===== config.mk =====
export PLATFORM = ihp-sg13g2
export DESIGN_NAME = apb_master_bridge_flat
export DESIGN_NICKNAME = d
export VERILOG_FILES = /design/src/rtl/apb_master_bridge_if.sv /design/src/rtl/apb_master_bridge.sv /design/src/flat_wrapper.sv
export SDC_FILE = /design/constraint.sdc
export NUM_CORES = 1
export LEC_CHECK = 0
export BUFFER_PORTS_ARGS = -buffer_cell sg13g2_buf_2
export CORE_MARGIN = 20
export CORE_UTILIZATION = 31
export CTS_CLUSTER_SIZE = 8
export DETAILED_ROUTE_END_ITERATION = 7
export PLACE_DENSITY = 0.53
export SETUP_SLACK_MARGIN = 0.02
export SYNTH_ARGS = -nofsm -noshare
export SYNTH_HDL_FRONTEND = slang
export SYNTH_SLANG_ARGS = --single-unit
export TNS_END_PERCENT = 100

===== constraint.sdc =====
create_clock -name PCLK -period 1.5 [get_ports PCLK]
set_clock_uncertainty 0.05 [all_clocks]
set_input_delay 0 -clock PCLK [delete_from_list [all_inputs] [get_ports PCLK]]
set_output_delay 0 -clock PCLK [all_outputs]
set_load 0.005 [all_outputs]

===== src/rtl/apb_master_bridge_if.sv =====
// Command/response port plus APB4 requester signals of the bridge, bundled for port hookup.
// master = bridge view, slave = command source / APB completer / response sink view.
interface apb_master_bridge_if #(
   parameter int DATA_WIDTH = 32,
   parameter int ADDR_WIDTH = 10,
   parameter int SLV_CNT    = 4
) ();
   logic                      cmd_valid;
   logic                      cmd_ready;
   logic [ADDR_WIDTH-1:0]     cmd_addr;
   logic                      cmd_write;
   logic [DATA_WIDTH-1:0]     cmd_wdata;
   logic [DATA_WIDTH/8-1:0]   cmd_strb;
   logic [2:0]                cmd_prot;

   logic                      rsp_valid;
   logic                      rsp_ready;
   logic [DATA_WIDTH-1:0]     rsp_rdata;
   logic                      rsp_err;

   logic [ADDR_WIDTH-1:0]     PADDR;
   logic [SLV_CNT-1:0]        PSELx;
   logic                      PENABLE;
   logic                      PWRITE;
   logic [DATA_WIDTH-1:0]     PWDATA;
   logic [DATA_WIDTH/8-1:0]   PSTRB;
   logic [2:0]                PPROT;
   logic                      PREADY;
   logic [DATA_WIDTH-1:0]     PRDATA;
   logic                      PSLVERR;

   modport master (
      input  cmd_valid, cmd_addr, cmd_write, cmd_wdata, cmd_strb, cmd_prot,
      output cmd_ready,
      output rsp_valid, rsp_rdata, rsp_err,
      input  rsp_ready,
      output PADDR, PSELx, PENABLE, PWRITE, PWDATA, PSTRB, PPROT,
      input  PREADY, PRDATA, PSLVERR
   );

   modport slave (
      output cmd_valid, cmd_addr, cmd_write, cmd_wdata, cmd_strb, cmd_prot,
      input  cmd_ready,
      input  rsp_valid, rsp_rdata, rsp_err,
      output rsp_ready,
      input  PADDR, PSELx, PENABLE, PWRITE, PWDATA, PSTRB, PPROT,
      output PREADY, PRDATA, PSLVERR
   );
endinterface


===== src/rtl/apb_master_bridge.sv =====
// APB4 requester: one command at a time, SETUP/ACCESS with decode-error and PREADY-timeout aborts.
// Zero-wait latency 3 cycles accept-to-response; cmd_ready only in IDLE, response held until rsp_ready.
module apb_master_bridge #(
   parameter int DATA_WIDTH     = 32,
   parameter int ADDR_WIDTH     = 10,
   parameter int SLV_ADDR_WIDTH = 8,
   parameter int SLV_CNT        = 4,
   parameter int TIMEOUT        = 16
) (
   input  logic                 PCLK,
   input  logic                 PRESETn,
   apb_master_bridge_if.master  bus
);

   localparam int IDX_W = ADDR_WIDTH - SLV_ADDR_WIDTH;
   localparam int STRB_W = DATA_WIDTH / 8;
   localparam int CNT_W = (TIMEOUT > 0) ? $clog2(TIMEOUT + 1) : 1;
   localparam logic [CNT_W-1:0] CNT_MAX = '1;

   typedef enum logic [1:0] {
      S_IDLE   = 2'd0,
      S_SETUP  = 2'd1,
      S_ACCESS = 2'd2,
      S_RESP   = 2'd3
   } state_t;

   state_t                  state_q, state_d;
   logic [ADDR_WIDTH-1:0]   paddr_q, paddr_d;
   logic [SLV_CNT-1:0]      psel_q, psel_d;
   logic                    penable_q, penable_d;
   logic                    pwrite_q, pwrite_d;
   logic [DATA_WIDTH-1:0]   pwdata_q, pwdata_d;
   logic [STRB_W-1:0]       pstrb_q, pstrb_d;
   logic [2:0]              pprot_q, pprot_d;
   logic                    rsp_valid_q, rsp_valid_d;
   logic [DATA_WIDTH-1:0]   rsp_rdata_q, rsp_rdata_d;
   logic                    rsp_err_q, rsp_err_d;
   logic [CNT_W-1:0]        cnt_q, cnt_d;

   logic [IDX_W-1:0]        idx;
   logic                    idx_ok;
   logic                    timeout_hit;

   assign idx    = bus.cmd_addr[ADDR_WIDTH-1:SLV_ADDR_WIDTH];
   assign idx_ok = (32'(idx) < SLV_CNT);
   // cnt_q counts completed wait cycles of this ACCESS phase, so TIMEOUT-1 marks the last allowed one.
   assign timeout_hit = (TIMEOUT != 0) && (32'(cnt_q) == TIMEOUT - 1);

   always_ff @(posedge PCLK or negedge PRESETn) begin
      if (!PRESETn) begin
         state_q     <= S_IDLE;
         paddr_q     <= '0;
         psel_q      <= '0;
         penable_q   <= 1'b0;
         pwrite_q    <= 1'b0;
         pwdata_q    <= '0;
         pstrb_q     <= '0;
         pprot_q     <= '0;
         rsp_valid_q <= 1'b0;
         rsp_rdata_q <= '0;
         rsp_err_q   <= 1'b0;
         cnt_q       <= '0;
      end else begin
         state_q     <= state_d;
         paddr_q     <= paddr_d;
         psel_q      <= psel_d;
         penable_q   <= penable_d;
         pwrite_q    <= pwrite_d;
         pwdata_q    <= pwdata_d;
         pstrb_q     <= pstrb_d;
         pprot_q     <= pprot_d;
         rsp_valid_q <= rsp_valid_d;
         rsp_rdata_q <= rsp_rdata_d;
         rsp_err_q   <= rsp_err_d;
         cnt_q       <= cnt_d;
      end
   end

   always_comb begin
      state_d     = state_q;
      paddr_d     = paddr_q;
      psel_d      = psel_q;
      penable_d   = penable_q;
      pwrite_d    = pwrite_q;
      pwdata_d    = pwdata_q;
      pstrb_d     = pstrb_q;
      pprot_d     = pprot_q;
      rsp_valid_d = rsp_valid_q;
      rsp_rdata_d = rsp_rdata_q;
      rsp_err_d   = rsp_err_q;
      cnt_d       = cnt_q;

      unique case (state_q)
         S_IDLE: begin
            if (bus.cmd_valid) begin
               if (idx_ok) begin
                  paddr_d   = bus.cmd_addr;
                  pwrite_d  = bus.cmd_write;
                  pwdata_d  = bus.cmd_wdata;
                  pprot_d   = bus.cmd_prot;
                  pstrb_d   = bus.cmd_write ? bus.cmd_strb : '0;
                  psel_d    = SLV_CNT'(1) << idx;
                  penable_d = 1'b0;
                  state_d   = S_SETUP;
               end else begin
                  rsp_err_d   = 1'b1;
                  rsp_rdata_d = '0;
                  rsp_valid_d = 1'b1;
                  state_d     = S_RESP;
               end
            end
         end

         S_SETUP: begin
            penable_d = 1'b1;
            cnt_d     = '0;
            state_d   = S_ACCESS;
         end

         S_ACCESS: begin
            // PREADY is checked first so a completion on the timeout cycle is not an error.
            if (bus.PREADY) begin
               rsp_rdata_d = (pwrite_q || bus.PSLVERR) ? '0 : bus.PRDATA;
               rsp_err_d   = bus.PSLVERR;
               psel_d      = '0;
               penable_d   = 1'b0;
               rsp_valid_d = 1'b1;
               state_d     = S_RESP;
            end else begin
               if (cnt_q != CNT_MAX) begin
                  cnt_d = cnt_q + CNT_W'(1);
               end
               if (timeout_hit) begin
                  psel_d      = '0;
                  penable_d   = 1'b0;
                  rsp_err_d   = 1'b1;
                  rsp_rdata_d = '0;
                  rsp_valid_d = 1'b1;
                  state_d     = S_RESP;
               end
            end
         end

         S_RESP: begin
            if (bus.rsp_ready) begin
               rsp_valid_d = 1'b0;
               state_d     = S_IDLE;
            end
         end

         default: begin
            state_d = S_IDLE;
         end
      endcase
   end

   assign bus.cmd_ready = (state_q == S_IDLE);
   assign bus.rsp_valid = rsp_valid_q;
   assign bus.rsp_rdata = rsp_rdata_q;
   assign bus.rsp_err   = rsp_err_q;
   assign bus.PADDR     = paddr_q;
   assign bus.PSELx     = psel_q;
   assign bus.PENABLE   = penable_q;
   assign bus.PWRITE    = pwrite_q;
   assign bus.PWDATA    = pwdata_q;
   assign bus.PSTRB     = pstrb_q;
   assign bus.PPROT     = pprot_q;

   a_psel_onehot: assert property (@(posedge PCLK) disable iff (!PRESETn) $onehot0(psel_q));
   a_penable_sel: assert property (@(posedge PCLK) disable iff (!PRESETn) penable_q |-> (psel_q != '0));

endmodule


===== src/flat_wrapper.sv =====
// flat-port wrapper written by rule: the top's interface ports become plain ports
module apb_master_bridge_flat 
#(
   parameter int DATA_WIDTH     = 32,
   parameter int ADDR_WIDTH     = 10,
   parameter int SLV_ADDR_WIDTH = 8,
   parameter int SLV_CNT        = 4,
   parameter int TIMEOUT        = 16
)
  (PCLK, PRESETn, bus_cmd_valid, bus_cmd_addr, bus_cmd_write, bus_cmd_wdata, bus_cmd_strb, bus_cmd_prot, bus_cmd_ready, bus_rsp_valid, bus_rsp_rdata, bus_rsp_err, bus_rsp_ready, bus_PADDR, bus_PSELx, bus_PENABLE, bus_PWRITE, bus_PWDATA, bus_PSTRB, bus_PPROT, bus_PREADY, bus_PRDATA, bus_PSLVERR);
  apb_master_bridge_if #(.DATA_WIDTH(DATA_WIDTH), .ADDR_WIDTH(ADDR_WIDTH), .SLV_CNT(SLV_CNT)) bus_i ();
  input  logic PCLK;
  input  logic PRESETn;
  input wire logic [$bits(bus_i.cmd_valid)-1:0] bus_cmd_valid;
  input wire logic [$bits(bus_i.cmd_addr)-1:0] bus_cmd_addr;
  input wire logic [$bits(bus_i.cmd_write)-1:0] bus_cmd_write;
  input wire logic [$bits(bus_i.cmd_wdata)-1:0] bus_cmd_wdata;
  input wire logic [$bits(bus_i.cmd_strb)-1:0] bus_cmd_strb;
  input wire logic [$bits(bus_i.cmd_prot)-1:0] bus_cmd_prot;
  output wire logic [$bits(bus_i.cmd_ready)-1:0] bus_cmd_ready;
  output wire logic [$bits(bus_i.rsp_valid)-1:0] bus_rsp_valid;
  output wire logic [$bits(bus_i.rsp_rdata)-1:0] bus_rsp_rdata;
  output wire logic [$bits(bus_i.rsp_err)-1:0] bus_rsp_err;
  input wire logic [$bits(bus_i.rsp_ready)-1:0] bus_rsp_ready;
  output wire logic [$bits(bus_i.PADDR)-1:0] bus_PADDR;
  output wire logic [$bits(bus_i.PSELx)-1:0] bus_PSELx;
  output wire logic [$bits(bus_i.PENABLE)-1:0] bus_PENABLE;
  output wire logic [$bits(bus_i.PWRITE)-1:0] bus_PWRITE;
  output wire logic [$bits(bus_i.PWDATA)-1:0] bus_PWDATA;
  output wire logic [$bits(bus_i.PSTRB)-1:0] bus_PSTRB;
  output wire logic [$bits(bus_i.PPROT)-1:0] bus_PPROT;
  input wire logic [$bits(bus_i.PREADY)-1:0] bus_PREADY;
  input wire logic [$bits(bus_i.PRDATA)-1:0] bus_PRDATA;
  input wire logic [$bits(bus_i.PSLVERR)-1:0] bus_PSLVERR;
  assign bus_i.cmd_valid = bus_cmd_valid;
  assign bus_i.cmd_addr = bus_cmd_addr;
  assign bus_i.cmd_write = bus_cmd_write;
  assign bus_i.cmd_wdata = bus_cmd_wdata;
  assign bus_i.cmd_strb = bus_cmd_strb;
  assign bus_i.cmd_prot = bus_cmd_prot;
  assign bus_cmd_ready = bus_i.cmd_ready;
  assign bus_rsp_valid = bus_i.rsp_valid;
  assign bus_rsp_rdata = bus_i.rsp_rdata;
  assign bus_rsp_err = bus_i.rsp_err;
  assign bus_i.rsp_ready = bus_rsp_ready;
  assign bus_PADDR = bus_i.PADDR;
  assign bus_PSELx = bus_i.PSELx;
  assign bus_PENABLE = bus_i.PENABLE;
  assign bus_PWRITE = bus_i.PWRITE;
  assign bus_PWDATA = bus_i.PWDATA;
  assign bus_PSTRB = bus_i.PSTRB;
  assign bus_PPROT = bus_i.PPROT;
  assign bus_i.PREADY = bus_PREADY;
  assign bus_i.PRDATA = bus_PRDATA;
  assign bus_i.PSLVERR = bus_PSLVERR;
  apb_master_bridge #(.DATA_WIDTH(DATA_WIDTH), .ADDR_WIDTH(ADDR_WIDTH), .SLV_ADDR_WIDTH(SLV_ADDR_WIDTH), .SLV_CNT(SLV_CNT), .TIMEOUT(TIMEOUT)) u_core (.PCLK(PCLK), .PRESETn(PRESETn), .bus(bus_i));
endmodule

# ---- Word level (Yosys, flattened, before mapping)
# Cells that the tools add are included.
dict set report totals {
  regBits 96
  output_inout_bits 90
  wordCells 63
}
dict set report classes {
  add_sub_neg 1
  shifts 1
  reduce_logical 14
  eq_ne 10
  n_mux 25
}
# cell n
set op_table {}
lappend op_table {{two-way mux 32 bit} 3}
lappend op_table {{two-way mux 4 bit} 4}
lappend op_table {{AND reduction 3 bit} 5}
lappend op_table {{two-way mux 5 bit} 2}
lappend op_table {{one-hot mux 5 bit (2 select lines)} 1}
lappend op_table {{two-way mux 2 bit} 4}
lappend op_table {{one-hot mux 2 bit (4 select lines)} 1}
lappend op_table {{one-hot mux 4 bit (2 select lines)} 1}
lappend op_table {{nonzero test 2 bit} 4}
lappend op_table {{two-way mux 1 bit} 7}
lappend op_table {{inequality test 2 bit (second input constant)} 3}
lappend op_table {{adder 5 x 1 -> 5 bit (second input constant)} 1}
lappend op_table {{== test 5 x 4 -> 1 bit (second input constant)} 1}
lappend op_table {{inequality test 5 bit (second input constant)} 1}
lappend op_table {{== test 2 bit (second input constant)} 2}
lappend op_table {{AND reduction 2 bit} 2}
lappend op_table {{<< shifter 1 x 2 -> 4 bit (first input constant)} 1}
lappend op_table {{inequality test 3 x 2 -> 1 bit (second input constant)} 1}
lappend op_table {{one-hot mux 1 bit (3 select lines)} 1}
lappend op_table {{nonzero test 3 bit} 1}
lappend op_table {{== test 2 x 1 -> 1 bit (second input constant)} 1}
lappend op_table {{logical NOT 2 bit} 1}
lappend op_table {{inequality test 2 x 1 -> 1 bit (second input constant)} 1}
lappend op_table {{one-hot mux 1 bit (2 select lines)} 1}
lappend op_table {{logical OR 1 bit} 1}

# ---- Depth between registers and ports, before layout
# Gate-level depths: netlist (run 1).
dict set report depth {
  word_depth 4
  depth_mapped 7
}

# ---- Worst setup path before layout (run 1)
# Ideal clock, no wire load.
dict set report synth_path {
  path_type {flip-flop to flip-flop}
  start {register u_core.cnt_q[0]}
  end {register u_core.rsp_rdata_q[0], in the netlist u_core.bus.rsp_rdata[0]}
  t_required_ns 1.329
  path_stages_with_launch 8
  synth_period_minus_slack_ns 1.148
  setup_ns 0.121
  arrival_time_ns 0.976
  slack_ns 0.352
  path_buffers 3
  cell_sequence {dfrbpq_1 > nand4_1 > o21ai_1 > buf_2 > and2_1 > buf_8 > buf_8 > o21ai_1}
}
dict set report synth_via {
  elab_chain_cells 3
}
# element line_no
set synth_lines {}
lappend synth_lines {{start, declared} apb_master_bridge.sv:38} ;# logic [CNT_W-1:0] cnt_q, cnt_d;
lappend synth_lines {{start signal, assigned} apb_master_bridge.sv:75} ;# cnt_q <= cnt_d;
lappend synth_lines {{== test 5 x 4 -> 1 bit} apb_master_bridge.sv:47} ;# assign timeout_hit = (TIMEOUT != 0) && (32'(cnt_q) == TIMEOUT - 1);
lappend synth_lines {{nonzero test 2 bit (no line)} n/a}
lappend synth_lines {{AND reduction 2 bit (no line)} n/a}
lappend synth_lines {{end signal, assigned} apb_master_bridge.sv:73} ;# rsp_rdata_q <= rsp_rdata_d;
lappend synth_lines {{end, declared} apb_master_bridge.sv:36} ;# logic [DATA_WIDTH-1:0] rsp_rdata_q, rsp_rdata_d;
# No other way between the ends.
# A chain may end at the register's enable or synchronous reset.

# ---- Final worst setup path (run 1)
dict set report layout_path {
  start {register u_core.state_q[0]}
  end {register u_core.pstrb_q[2], in the netlist u_core.bus.PSTRB[2]}
}
dict set report layout_via {
  elab_chain_cells 2
}
# element line_no
set layout_lines {}
lappend layout_lines {{start, declared} apb_master_bridge.sv:27} ;# state_t state_q, state_d;
lappend layout_lines {{start signal, assigned} apb_master_bridge.sv:64} ;# state_q <= state_d;
lappend layout_lines {{logical NOT 2 bit} apb_master_bridge.sv:93} ;# unique case (state_q)
lappend layout_lines {{AND reduction 2 bit (no line)} n/a}
lappend layout_lines {{end signal, assigned} apb_master_bridge.sv:70} ;# pstrb_q <= pstrb_d;
lappend layout_lines {{end, declared} apb_master_bridge.sv:33} ;# logic [STRB_W-1:0] pstrb_q, pstrb_d;
# No other way between the ends.

==> out/qor.yml, run 1 <==
floorplanning:
  pin_count: 178
  die_h_um: 193
  fp.dieW_um: 193
  rows: 39
  coreArea_sq_mm: 0.0224
  dieArea_sq_mm: 0.0371
  tap_cells: 0
  start_util_pct: 32.2
synth:
  syn-cell-area_sq_mm: 0.00721
  netlist-cell-type-count: 20
  synth-seq-area-share_pct: 65.2
  avgSynthCellArea_sq_um: 21.9
  ys_ff_latch: 96
  synth_cells: 329
  yosys_warnings: 1
  synth_fp_nets: 417
setup_path:
  crit_fanout: 7
  worstSetupPathType: "register to register"
  reg2reg_depth: 6
  start_kind: "register"
  worstPathRequired_ns: 1.62
  critPathCaptureType: "register"
  critPathArrivalTime_ns: 1.47
layout:
  regArea_sq_mm: 0.00470
  fin_nets: 734
  layout.cells.non_filler: 644
  syn2layout_area_growth_pct: 56.0
  n_antenna_cell: 0
  drive_gt1_share_pct: 32.0
  multi_input_area_sq_mm: 0.00205
  fillers: 1252
sta:
  worstMarginPinSlew_ns: 0.241
  fanout_violations: 1
  fin_crit_ns: 1.35
  fmax_mhz: 741
  setup_viol: 0
  drv_slew: 0
  hold_viol: 0
  finalSetupTns_ns: 0
  layout_worst_path_cycle_share_pct: 90.0
  slew_headroom_pct: 90.4
  grt_setup_unrepaired: "no"
outcome:
  violations: "max-fanout violations"
  outcome: "complete, but fails checks"
global_route:
  grt-ovfl-total: 0
  grt_pass1_vias: 3781
  grt_pass1_wl_um: 27700
  track_usage_pct: 6.80
  grt_max_degree: 17
  antenna_found_initial: 0
clock_tree:
  cts_buffers: 17
  clock_latency_ns: 0.29
  cts_sinks: 96
  cts_root_buffer: "buf_8"
  cts_setup_buffers: 0
  h-tree-depth: 4
  cts_tree: "built"
  clockBufferDepth: 2
  clkTransAtPathRegs_ns: 0.03
detailed_routing:
  drt_iter0_markers: 167
  final_antenna_net_count: 0
  viasPerCell: 5.51
  wl_per_cell_um: 29.7
  drt-total-wl_um: 19200
  route.detailed.drc: 0
  vias: 3551
  dr.pass1.iters: 4
job:
  maxCapViolCount: 0
min_path:
  hp-class: "primary input to register"
  min_delay_path_depth: 4
placement:
  io_buffers: 177
  post-place-cells: 535
  place.gp.congestion: 0.539
  hpwl_um: 14500
power_and_ir_drop:
  power_mw: 10.2
  cellPowerDensity_mw_per_mm2: 906
  vdd_drop_max_v: 0.0105
  leakage_nw: 796
==> final timing paths <==
check,start,to,slack [ns]
max,u_core.state_q[0]$_DFFE_PN0P_,u_core.bus.PSTRB[2]$_DFFE_PN0P_,0.15
max in group asynchronous,PRESETn,u_core.bus.PENABLE$_DFFE_PN0P_,0.58
max reg2reg,u_core.state_q[0]$_DFFE_PN0P_,u_core.bus.PSTRB[2]$_DFFE_PN0P_,0.15
min,bus_PRDATA[4],u_core.bus.rsp_rdata[4]$_DFFE_PN0P_,0.20
min reg2reg,u_core.bus.PSELx[0]$_DFFE_PN0P_,u_core.bus.PSELx[0]$_DFFE_PN0P_,0.24
min in group asynchronous,PRESETn,u_core.cnt_q[3]$_DFFE_PN0P_,0.29
==> routing by layer <==
layer	vias up	track usage, %	wire length [um]
Metal5	-	0	18
Metal4	4	0	239
Metal3	56	9.84	7900
Metal2	1639	18.4	11000
Metal1	1852	-	-
==> Yosys cell counts <==
cell,n,area [sq um]
buf_8,4,94.3
a221oi_1,2,29.0
nand3_1,5,45.4
dfrbpq_1,96,4700
nand4_1,33,359
a21o_1,4,50.8
a21oi_1,7,63.5
nor3_1,2,18.1
mux2_1,47,853
nor2_1,3,21.8
nand2_1,10,72.6
nor2b_1,2,18.1
nand3b_1,2,25.4
buf_1,6,43.5
and2_1,4,36.3
buf_2,11,99.8
o21ai_1,46,417
or3_1,1,12.7
inv_1,42,229
a22oi_1,2,21.7
==> sequential cells by signal (all words and copies together) (netlist names) <==
| signal | flops |
|---|---|
| u_core.bus.PWDATA | 32 |
| u_core.bus.rsp_rdata | 32 |
| u_core.bus.PADDR | 10 |
| u_core.cnt_q | 5 |
| u_core.bus.PSELx | 4 |
| u_core.bus.PSTRB | 4 |
| u_core.bus.PPROT | 3 |
| u_core.state_q | 2 |
| u_core.bus.PENABLE | 1 |
| u_core.bus.PWRITE | 1 |
| u_core.bus.rsp_err | 1 |
| u_core.bus.rsp_valid | 1 |
==> worst max-delay path: stages (launching register included) <==
cell,delay (ns)
dfrbpq_1,0.23
nor2_2,0.11
and2_2,0.18
buf_1,0.13
nand3_1,0.10
dlygate4sd3_1,0.40
o21ai_1,0.04
==> timing repair <==
item | 4_1_cts | 5_1_grt
setup endpoints to repair | 0 | 2
gates resized for setup | 0 | 2
hold buffers | 92 | 0
endpoints found under the hold margin | 95 | 0
==> power breakdown <==
group | switching (mW) | total, mW | internal, mW
Sequential | 0.393 | 5.39 | 5.00
Combinational | 1.07 | 2.46 | 1.39
Clock | 0.747 | 2.34 | 1.59
==> layout by cell type (no fill, tap or decap), types with 10 or more instances in the layout <==
master / count
o21ai_1: 46
dfrbpq_1: 96
dlygate4sd3_1: 92
nand2_1: 10
buf_16: 16
nand4_1: 33
mux2_1: 47
buf_2: 184
buf_1: 40
inv_1: 42
==> cell families (layout without fill, tap and decap cells) <==
family                 count (synthesis)  in the layout  synth area share (%)
muxes                                 47             47                  11.8
DFF                                   96             96                  65.2
and+or+nand+nor                       62             62                  8.45
AOI/OAI and AO/OA                     61             61                  8.07
buffers and inverters                 63            378                  6.46
==> cell type report <==
type	instances	area share [%]
clock buffers	17	6.66
repair buffers	319	31.3
multi-input cells	170	18.2
inverters	42	2.03
flip-flops and latches	96	41.8
==> through the flow <==
step / setup WS, ns / util, % / hold WS [ns] / area, sq um
5_1_grt: 0.0474 / 50.2 / 0.176 / 11300
6_report: 0.150 / 50.2 / 0.199 / 11300
4_1_cts: 0.0728 / 50.1 / 0.181 / 11200
2_1_floorplan: 0.352 / - / 0.0470 / 7210
3_5_place_dp: 0.175 / 40.1 / 0.122 / 9000
3_3_place_gp: 0.234 / 40.1 / 0.118 / 9000
No activity file was read; power rests on OpenSTA's default activity.
==> run 2: changes to the inputs <==
--- a/config.mk
+++ b/config.mk
@@ -8,6 +8,7 @@
 export BUFFER_PORTS_ARGS = -buffer_cell sg13g2_buf_2
 export CORE_MARGIN = 20
 export CORE_UTILIZATION = 31
+export CTS_CLUSTER_DIAMETER = 60
 export CTS_CLUSTER_SIZE = 8
 export DETAILED_ROUTE_END_ITERATION = 7
 export PLACE_DENSITY = 0.53
==> constraint.sdc (replaced) <==
create_clock -name PCLK -period 1.4 [get_ports PCLK]
set_clock_uncertainty 0.05 [all_clocks]
set_input_delay 0 -clock PCLK [delete_from_list [all_inputs] [get_ports PCLK]]
set_output_delay 0 -clock PCLK [all_outputs]
set_load 0.005 [all_outputs]
==> run 2 against run 1 <==
Net effect:
- the run still ends with max-fanout violations unresolved
- global-route usage rose by 0.15 points
- non-clock buffer count up 4
- first-iteration DRC count grew 7.2%
- maximum frequency grew 7.2%
- largest power group unchanged
- critical path depth down 1
- count of clock-buffer cells in the layout stayed put
- clock power up 7%
- sequential share of layout area fell by 0.13 points
- worst setup slack worse by 0.0088 ns
==> out/qor.yml, run 2 (synthesis results as in run 1) <==
outcome:
  outcome: "complete, but fails checks"
  violations: "max-fanout violations"
layout:
  final_cell_mix: "buf_2, dfrbpq_1, dlygate4sd3_1, mux2_1"
  layout.cells.most_common: "buf_2"
  n_antenna_cell: 0
  drive_gt1_share_pct: 31.8
  syn2layout_area_growth_pct: 56.5
  fin_nets: 738
  fillers: 1233
  finish.utilization_pct: 50.3
clock_tree:
  cts_root_buffer: "buf_8"
  clockBufferDepth: 2
  h-tree-depth: 4
  cts_tree: "built"
  clkTransAtPathRegs_ns: 0.03
  cts_buffers: 17
  clock_latency_ns: 0.29
  cts_sinks: 96
  cts_setup_buffers: 0
power_and_ir_drop:
  cellPowerDensity_mw_per_mm2: 969
  leakage_nw: 799
  vdd_drop_max_v: 0.00809
floorplanning:
  pin_count: 178
  dieArea_sq_mm: 0.0371
  fp.dieW_um: 193
  die_h_um: 193
  coreArea_sq_mm: 0.0224
  tap_cells: 0
  start_util_pct: 32.2
  rows: 39
placement:
  hpwl_um: 14800
  place.gp.congestion: 0.539
  io_buffers: 177
  dp_slack_ns: 0.164
setup_path:
  crit_start: "u_core.state_q[0]$_DFFE_PN0P_"
  worstReg2RegStart: "u_core.state_q[0]$_DFFE_PN0P_"
  worstPathRequired_ns: 1.52
  critPathArrivalTime_ns: 1.38
  crit_path_end: "u_core.bus.PSTRB[0]$_DFFE_PN0P_"
  critPathCaptureType: "register"
  ff2ff_setup_slack_ns: 0.14
  crit_fanout: 8
  cpPeakStageDelay_ns: 0.39
  start_kind: "register"
  reg2reg_to: "u_core.bus.PSTRB[0]$_DFFE_PN0P_"
  path_cells: "nor2_1, and2_2, nand3_1, dlygate4sd3_1, o21ai_1"
  worstSetupPathType: "register to register"
  reg2reg_depth: 5
  cpMaxStageDelayCell: "dlygate4sd3_1"
global_route:
  grt_max_degree: 17
  grt-ovfl-total: 0
  track_usage_pct: 6.95
  grt_pass1_vias: 3900
  grt_pass1_wl_um: 28500
  antenna_found_initial: 0
detailed_routing:
  dr.pass1.iters: 4
  final_antenna_net_count: 0
  vias: 3547
  wl_per_cell_um: 29.7
  drt_iter0_markers: 179
  route.detailed.drc: 0
  drt-total-wl_um: 19200
  viasPerCell: 5.47
min_path:
  hp-class: "primary input to async pin"
sta:
  hold_viol: 0
  fanout_violations: 1
  layout_worst_path_cycle_share_pct: 89.9
  setup_viol: 0
  fmax_mhz: 794
  finalSetupTns_ns: 0
  worst_slack_ns: 0.141
  grt_setup_unrepaired: "no"
  slew_headroom_pct: 90.6
  drv_slew: 0
  worstMarginPinSlew_ns: 0.237
  fin_crit_ns: 1.26
job:
  maxCapViolCount: 0
run 2: worst max-delay path: cells and delay by family (launching register included):
| family | cells | cell delay [ns] |
|---|---|---|
| compound gates | 1 | 0.04 |
| simple gates | 3 | 0.43 |
| buf+inv | 1 | 0.39 |
| flops | 1 | 0.23 |
run 2: worst min path at each step:
stage | depth (start not counted) | from | to | slack, ns
after CTS | 2 | PRESETn | u_core.bus.PWDATA[11]$_DFFE_PN0P_ | 0.03
after floorplan | 0 | PRESETn | u_core.bus.PADDR[0]$_DFFE_PN0P_ | 0.05
after global routing | 2 | PRESETn | u_core.bus.PWDATA[29]$_DFFE_PN0P_ | 0.05
after detailed placement | 3 | bus_PRDATA[27] | u_core.bus.rsp_rdata[27]$_DFFE_PN0P_ | 0.12
final | 2 | PRESETn | u_core.bus.PWDATA[29]$_DFFE_PN0P_ | 0.05
after global placement | 3 | bus_PRDATA[17] | u_core.bus.rsp_rdata[17]$_DFFE_PN0P_ | 0.12
run 2: area by class of cell:
cell class	instances	area, sq um	share of cell area [%]
Multi-Input combinational cell	170	2050	18.1
Clock buffer	17	749	6.64
Timing Repair Buffer	323	3560	31.5
Inverter	42	229	2.03
Sequential cell	96	4700	41.7
run 2: repair_timing:
action	4_1_cts	5_1_grt
setup endpoints to repair	0	2
endpoints found under the hold margin	93	0
hold buffers	89	0
resized for setup	0	1
run 2: power breakdown:
part           internal, mW  switching [mW]
combinational          1.51            1.14
sequential             5.36           0.435
clock                  1.71           0.797
run 2: routing by layer:
metal   vias up  GRT usage (%)  wire [um]
Metal5        -              0          0
Metal4        0              0        165
Metal3       34           10.6       8180
Metal2     1645           18.1      10900
Metal1     1868              -          -
run 2: metrics by stage:
| stage | area, sq um | cells | power, mW | hold slack (ns) |
|---|---|---|---|---|
| 2_1_floorplan | 7210 | 329 | 6.89 | 0.0470 |
| 3_3_place_gp | 9080 | 542 | 8.31 | 0.117 |
| 3_5_place_dp | 9080 | 542 | 8.35 | 0.123 |
| 4_1_cts | 11300 | 648 | 11.0 | 0.0286 |
| 5_1_grt | 11300 | 648 | 11.5 | 0.0505 |
| 6_report | 11300 | 648 | 10.9 | 0.0496 |
==> run 3: changes to the inputs <==
--- a/config.mk
+++ b/config.mk
@@ -12,7 +12,7 @@
 export CTS_CLUSTER_SIZE = 8
 export DETAILED_ROUTE_END_ITERATION = 7
 export PLACE_DENSITY = 0.53
-export SETUP_SLACK_MARGIN = 0.02
+export SETUP_SLACK_MARGIN = 0.5
 export SYNTH_ARGS = -nofsm -noshare
 export SYNTH_HDL_FRONTEND = slang
 export SYNTH_SLANG_ARGS = --single-unit
==> run 3 against run 2 <==
Net effect:
- the flow still finishes with violations (max-fanout violations)
- via count grew 2.4%
- flip-flop and latch count unchanged
- sequential share of layout area is 1.8 points lower
- first-iteration DRC count fell by 8.4%
- clock power increased by 6%
- core utilization rose by 2.4 points
- cell area is 4.7% higher
- global-route usage down 0.32 points
- sequential power about the same
- register-to-register slack gained 0.17 ns
- highest routed layer unchanged
==> out/qor.yml, run 3 (synthesis results as in run 1) <==
setup_path:
  crit_start: "u_core.cnt_q[3]$_DFFE_PN0P_"
  crit_fanout: 8
  worstSetupPathType: "register to register"
  crit_buf_inv: 2
  critPathArrivalTime_ns: 1.20
  start_kind: "register"
  worstPathRequired_ns: 1.52
  path_cells: "nand4_1, o21ai_1, buf_4, buf_8, nand4_1, o21ai_1"
  crit_family: "simple AND/OR/NAND/NOR gates"
  worstReg2RegStart: "u_core.cnt_q[3]$_DFFE_PN0P_"
  cpMaxStageDelayCell: "dfrbpq_1"
  critPathCaptureType: "register"
  cpPeakStageDelay_ns: 0.18
outcome:
  outcome: "complete, but fails checks"
  violations: "max-fanout violations"
job:
  maxCapViolCount: 0
clock_tree:
  cts_sinks: 96
  clkTransAtPathRegs_ns: 0.03
  cts_buffers: 17
  clock_latency_ns: 0.29
  h-tree-depth: 4
  clockBufferDepth: 2
  cts_root_buffer: "buf_8"
  cts_tree: "built"
floorplanning:
  start_util_pct: 32.2
  fp.dieW_um: 193
  coreArea_sq_mm: 0.0224
  pin_count: 178
  die_h_um: 193
  tap_cells: 0
  dieArea_sq_mm: 0.0371
  rows: 39
layout:
  syn2layout_area_growth_pct: 63.8
  drive_gt1_share_pct: 36.3
  final_cell_mix: "buf_2, dfrbpq_1, dlygate4sd3_1, buf_1, mux2_1"
  fillers: 1216
  finish.utilization_pct: 52.7
  fin_nets: 754
  layout.cells.most_common: "buf_2"
  fin_area_sq_mm: 0.0118
  n_antenna_cell: 0
global_route:
  track_usage_pct: 6.63
  grt-ovfl-total: 0
  antenna_found_initial: 0
  grt_max_degree: 17
  grt_pass1_vias: 3881
  grt_pass1_wl_um: 27600
detailed_routing:
  vias: 3633
  dr.pass1.iters: 4
  route.detailed.drc: 0
  drt-total-wl_um: 18900
  wl_per_cell_um: 27.9
  viasPerCell: 5.37
  final_antenna_net_count: 0
  drt_iter0_markers: 164
power_and_ir_drop:
  leakage_nw: 775
  power_mw: 11.4
  cellPowerDensity_mw_per_mm2: 963
  vdd_drop_max_v: 0.0125
sta:
  setup_viol: 0
  drv_slew: 0
  layout_worst_path_cycle_share_pct: 77.7
  finalSetupTns_ns: 0
  fin_crit_ns: 1.09
  hold_viol: 0
  worstMarginPinSlew_ns: 0.242
  grt_setup_unrepaired: "yes"
  fanout_violations: 1
  fmax_mhz: 920
  slew_headroom_pct: 90.3
placement:
  postPlaceCellArea_sq_mm: 0.00905
  place.gp.congestion: 0.546
  io_buffers: 177
  hpwl_um: 14100
min_path:
  hp-class: "primary input to register"
  hp-start: "bus_PREADY"
==> run 3: worst reg2reg max path, stage by stage (launching register included) <==
cell and delay [ns]:
dfrbpq_1 0.18, nand4_1 0.16, o21ai_1 0.15, buf_4 0.17
buf_8 0.09, nand4_1 0.11, o21ai_1 0.05
==> run 3: final timing paths <==
| path | end | slack, ns | cells past startpoint |
|---|---|---|---|
| worst max-delay path | u_core.bus.rsp_rdata[20]$_DFFE_PN0P_ | 0.31 | 6 |
| worst min-delay path | u_core.bus.rsp_rdata[30]$_DFFE_PN0P_ | 0.09 | 6 |
| worst max register to register | u_core.bus.rsp_rdata[20]$_DFFE_PN0P_ | 0.31 | 6 |
| worst min register to register | u_core.bus.PSELx[0]$_DFFE_PN0P_ | 0.24 | 2 |
| max in group asynchronous | u_core.bus.rsp_rdata[16]$_DFFE_PN0P_ | 0.56 | 4 |
| min in group asynchronous | u_core.bus.rsp_rdata[2]$_DFFE_PN0P_ | 0.36 | 3 |
==> run 3: repair_timing <==
item                       CTS  global route
setup endpoints to repair   93            88
hold endpoints to repair   101             0
hold buffers                87             0
setup buffers                9             9
gates resized for setup     56            15
pin swaps                   28            13
==> run 3: final cells by class <==
cell class              instances  area (sq um)  area share (%)
flip-flops and latches         96          4710            39.9
repair buffers                339          3940            33.3
multi-input cells             170          2100            17.7
clock buffers                  30           844            7.14
inverters                      42           229            1.93
==> run 3: per-layer routing <==
metal | vias up | share of wire [%] | wire length, um | track usage (%)
Metal5 | - | 0 | 0 | 0
Metal4 | 0 | 1.2 | 229 | 0
Metal3 | 54 | 42 | 7890 | 9.92
Metal2 | 1669 | 57 | 10800 | 17.5
Metal1 | 1910 | - | - | -
==> run 3: per-stage QoR <==
step | hold WS (ns) | worst slack (ns) | instances
floorplan | 0.0470 | 0.280 | 329
global placement | 0.118 | 0.169 | 540
global route | 0.0991 | 0.225 | 677
finish | 0.0912 | 0.313 | 677
CTS | 0.0717 | 0.344 | 668
detailed placement | 0.122 | 0.110 | 542
==> run 3: power by group <==
group          internal (mW)  switching (mW)
clock                   1.81           0.839
sequential              5.37           0.406
combinational           1.74            1.22
total                   8.92            2.46
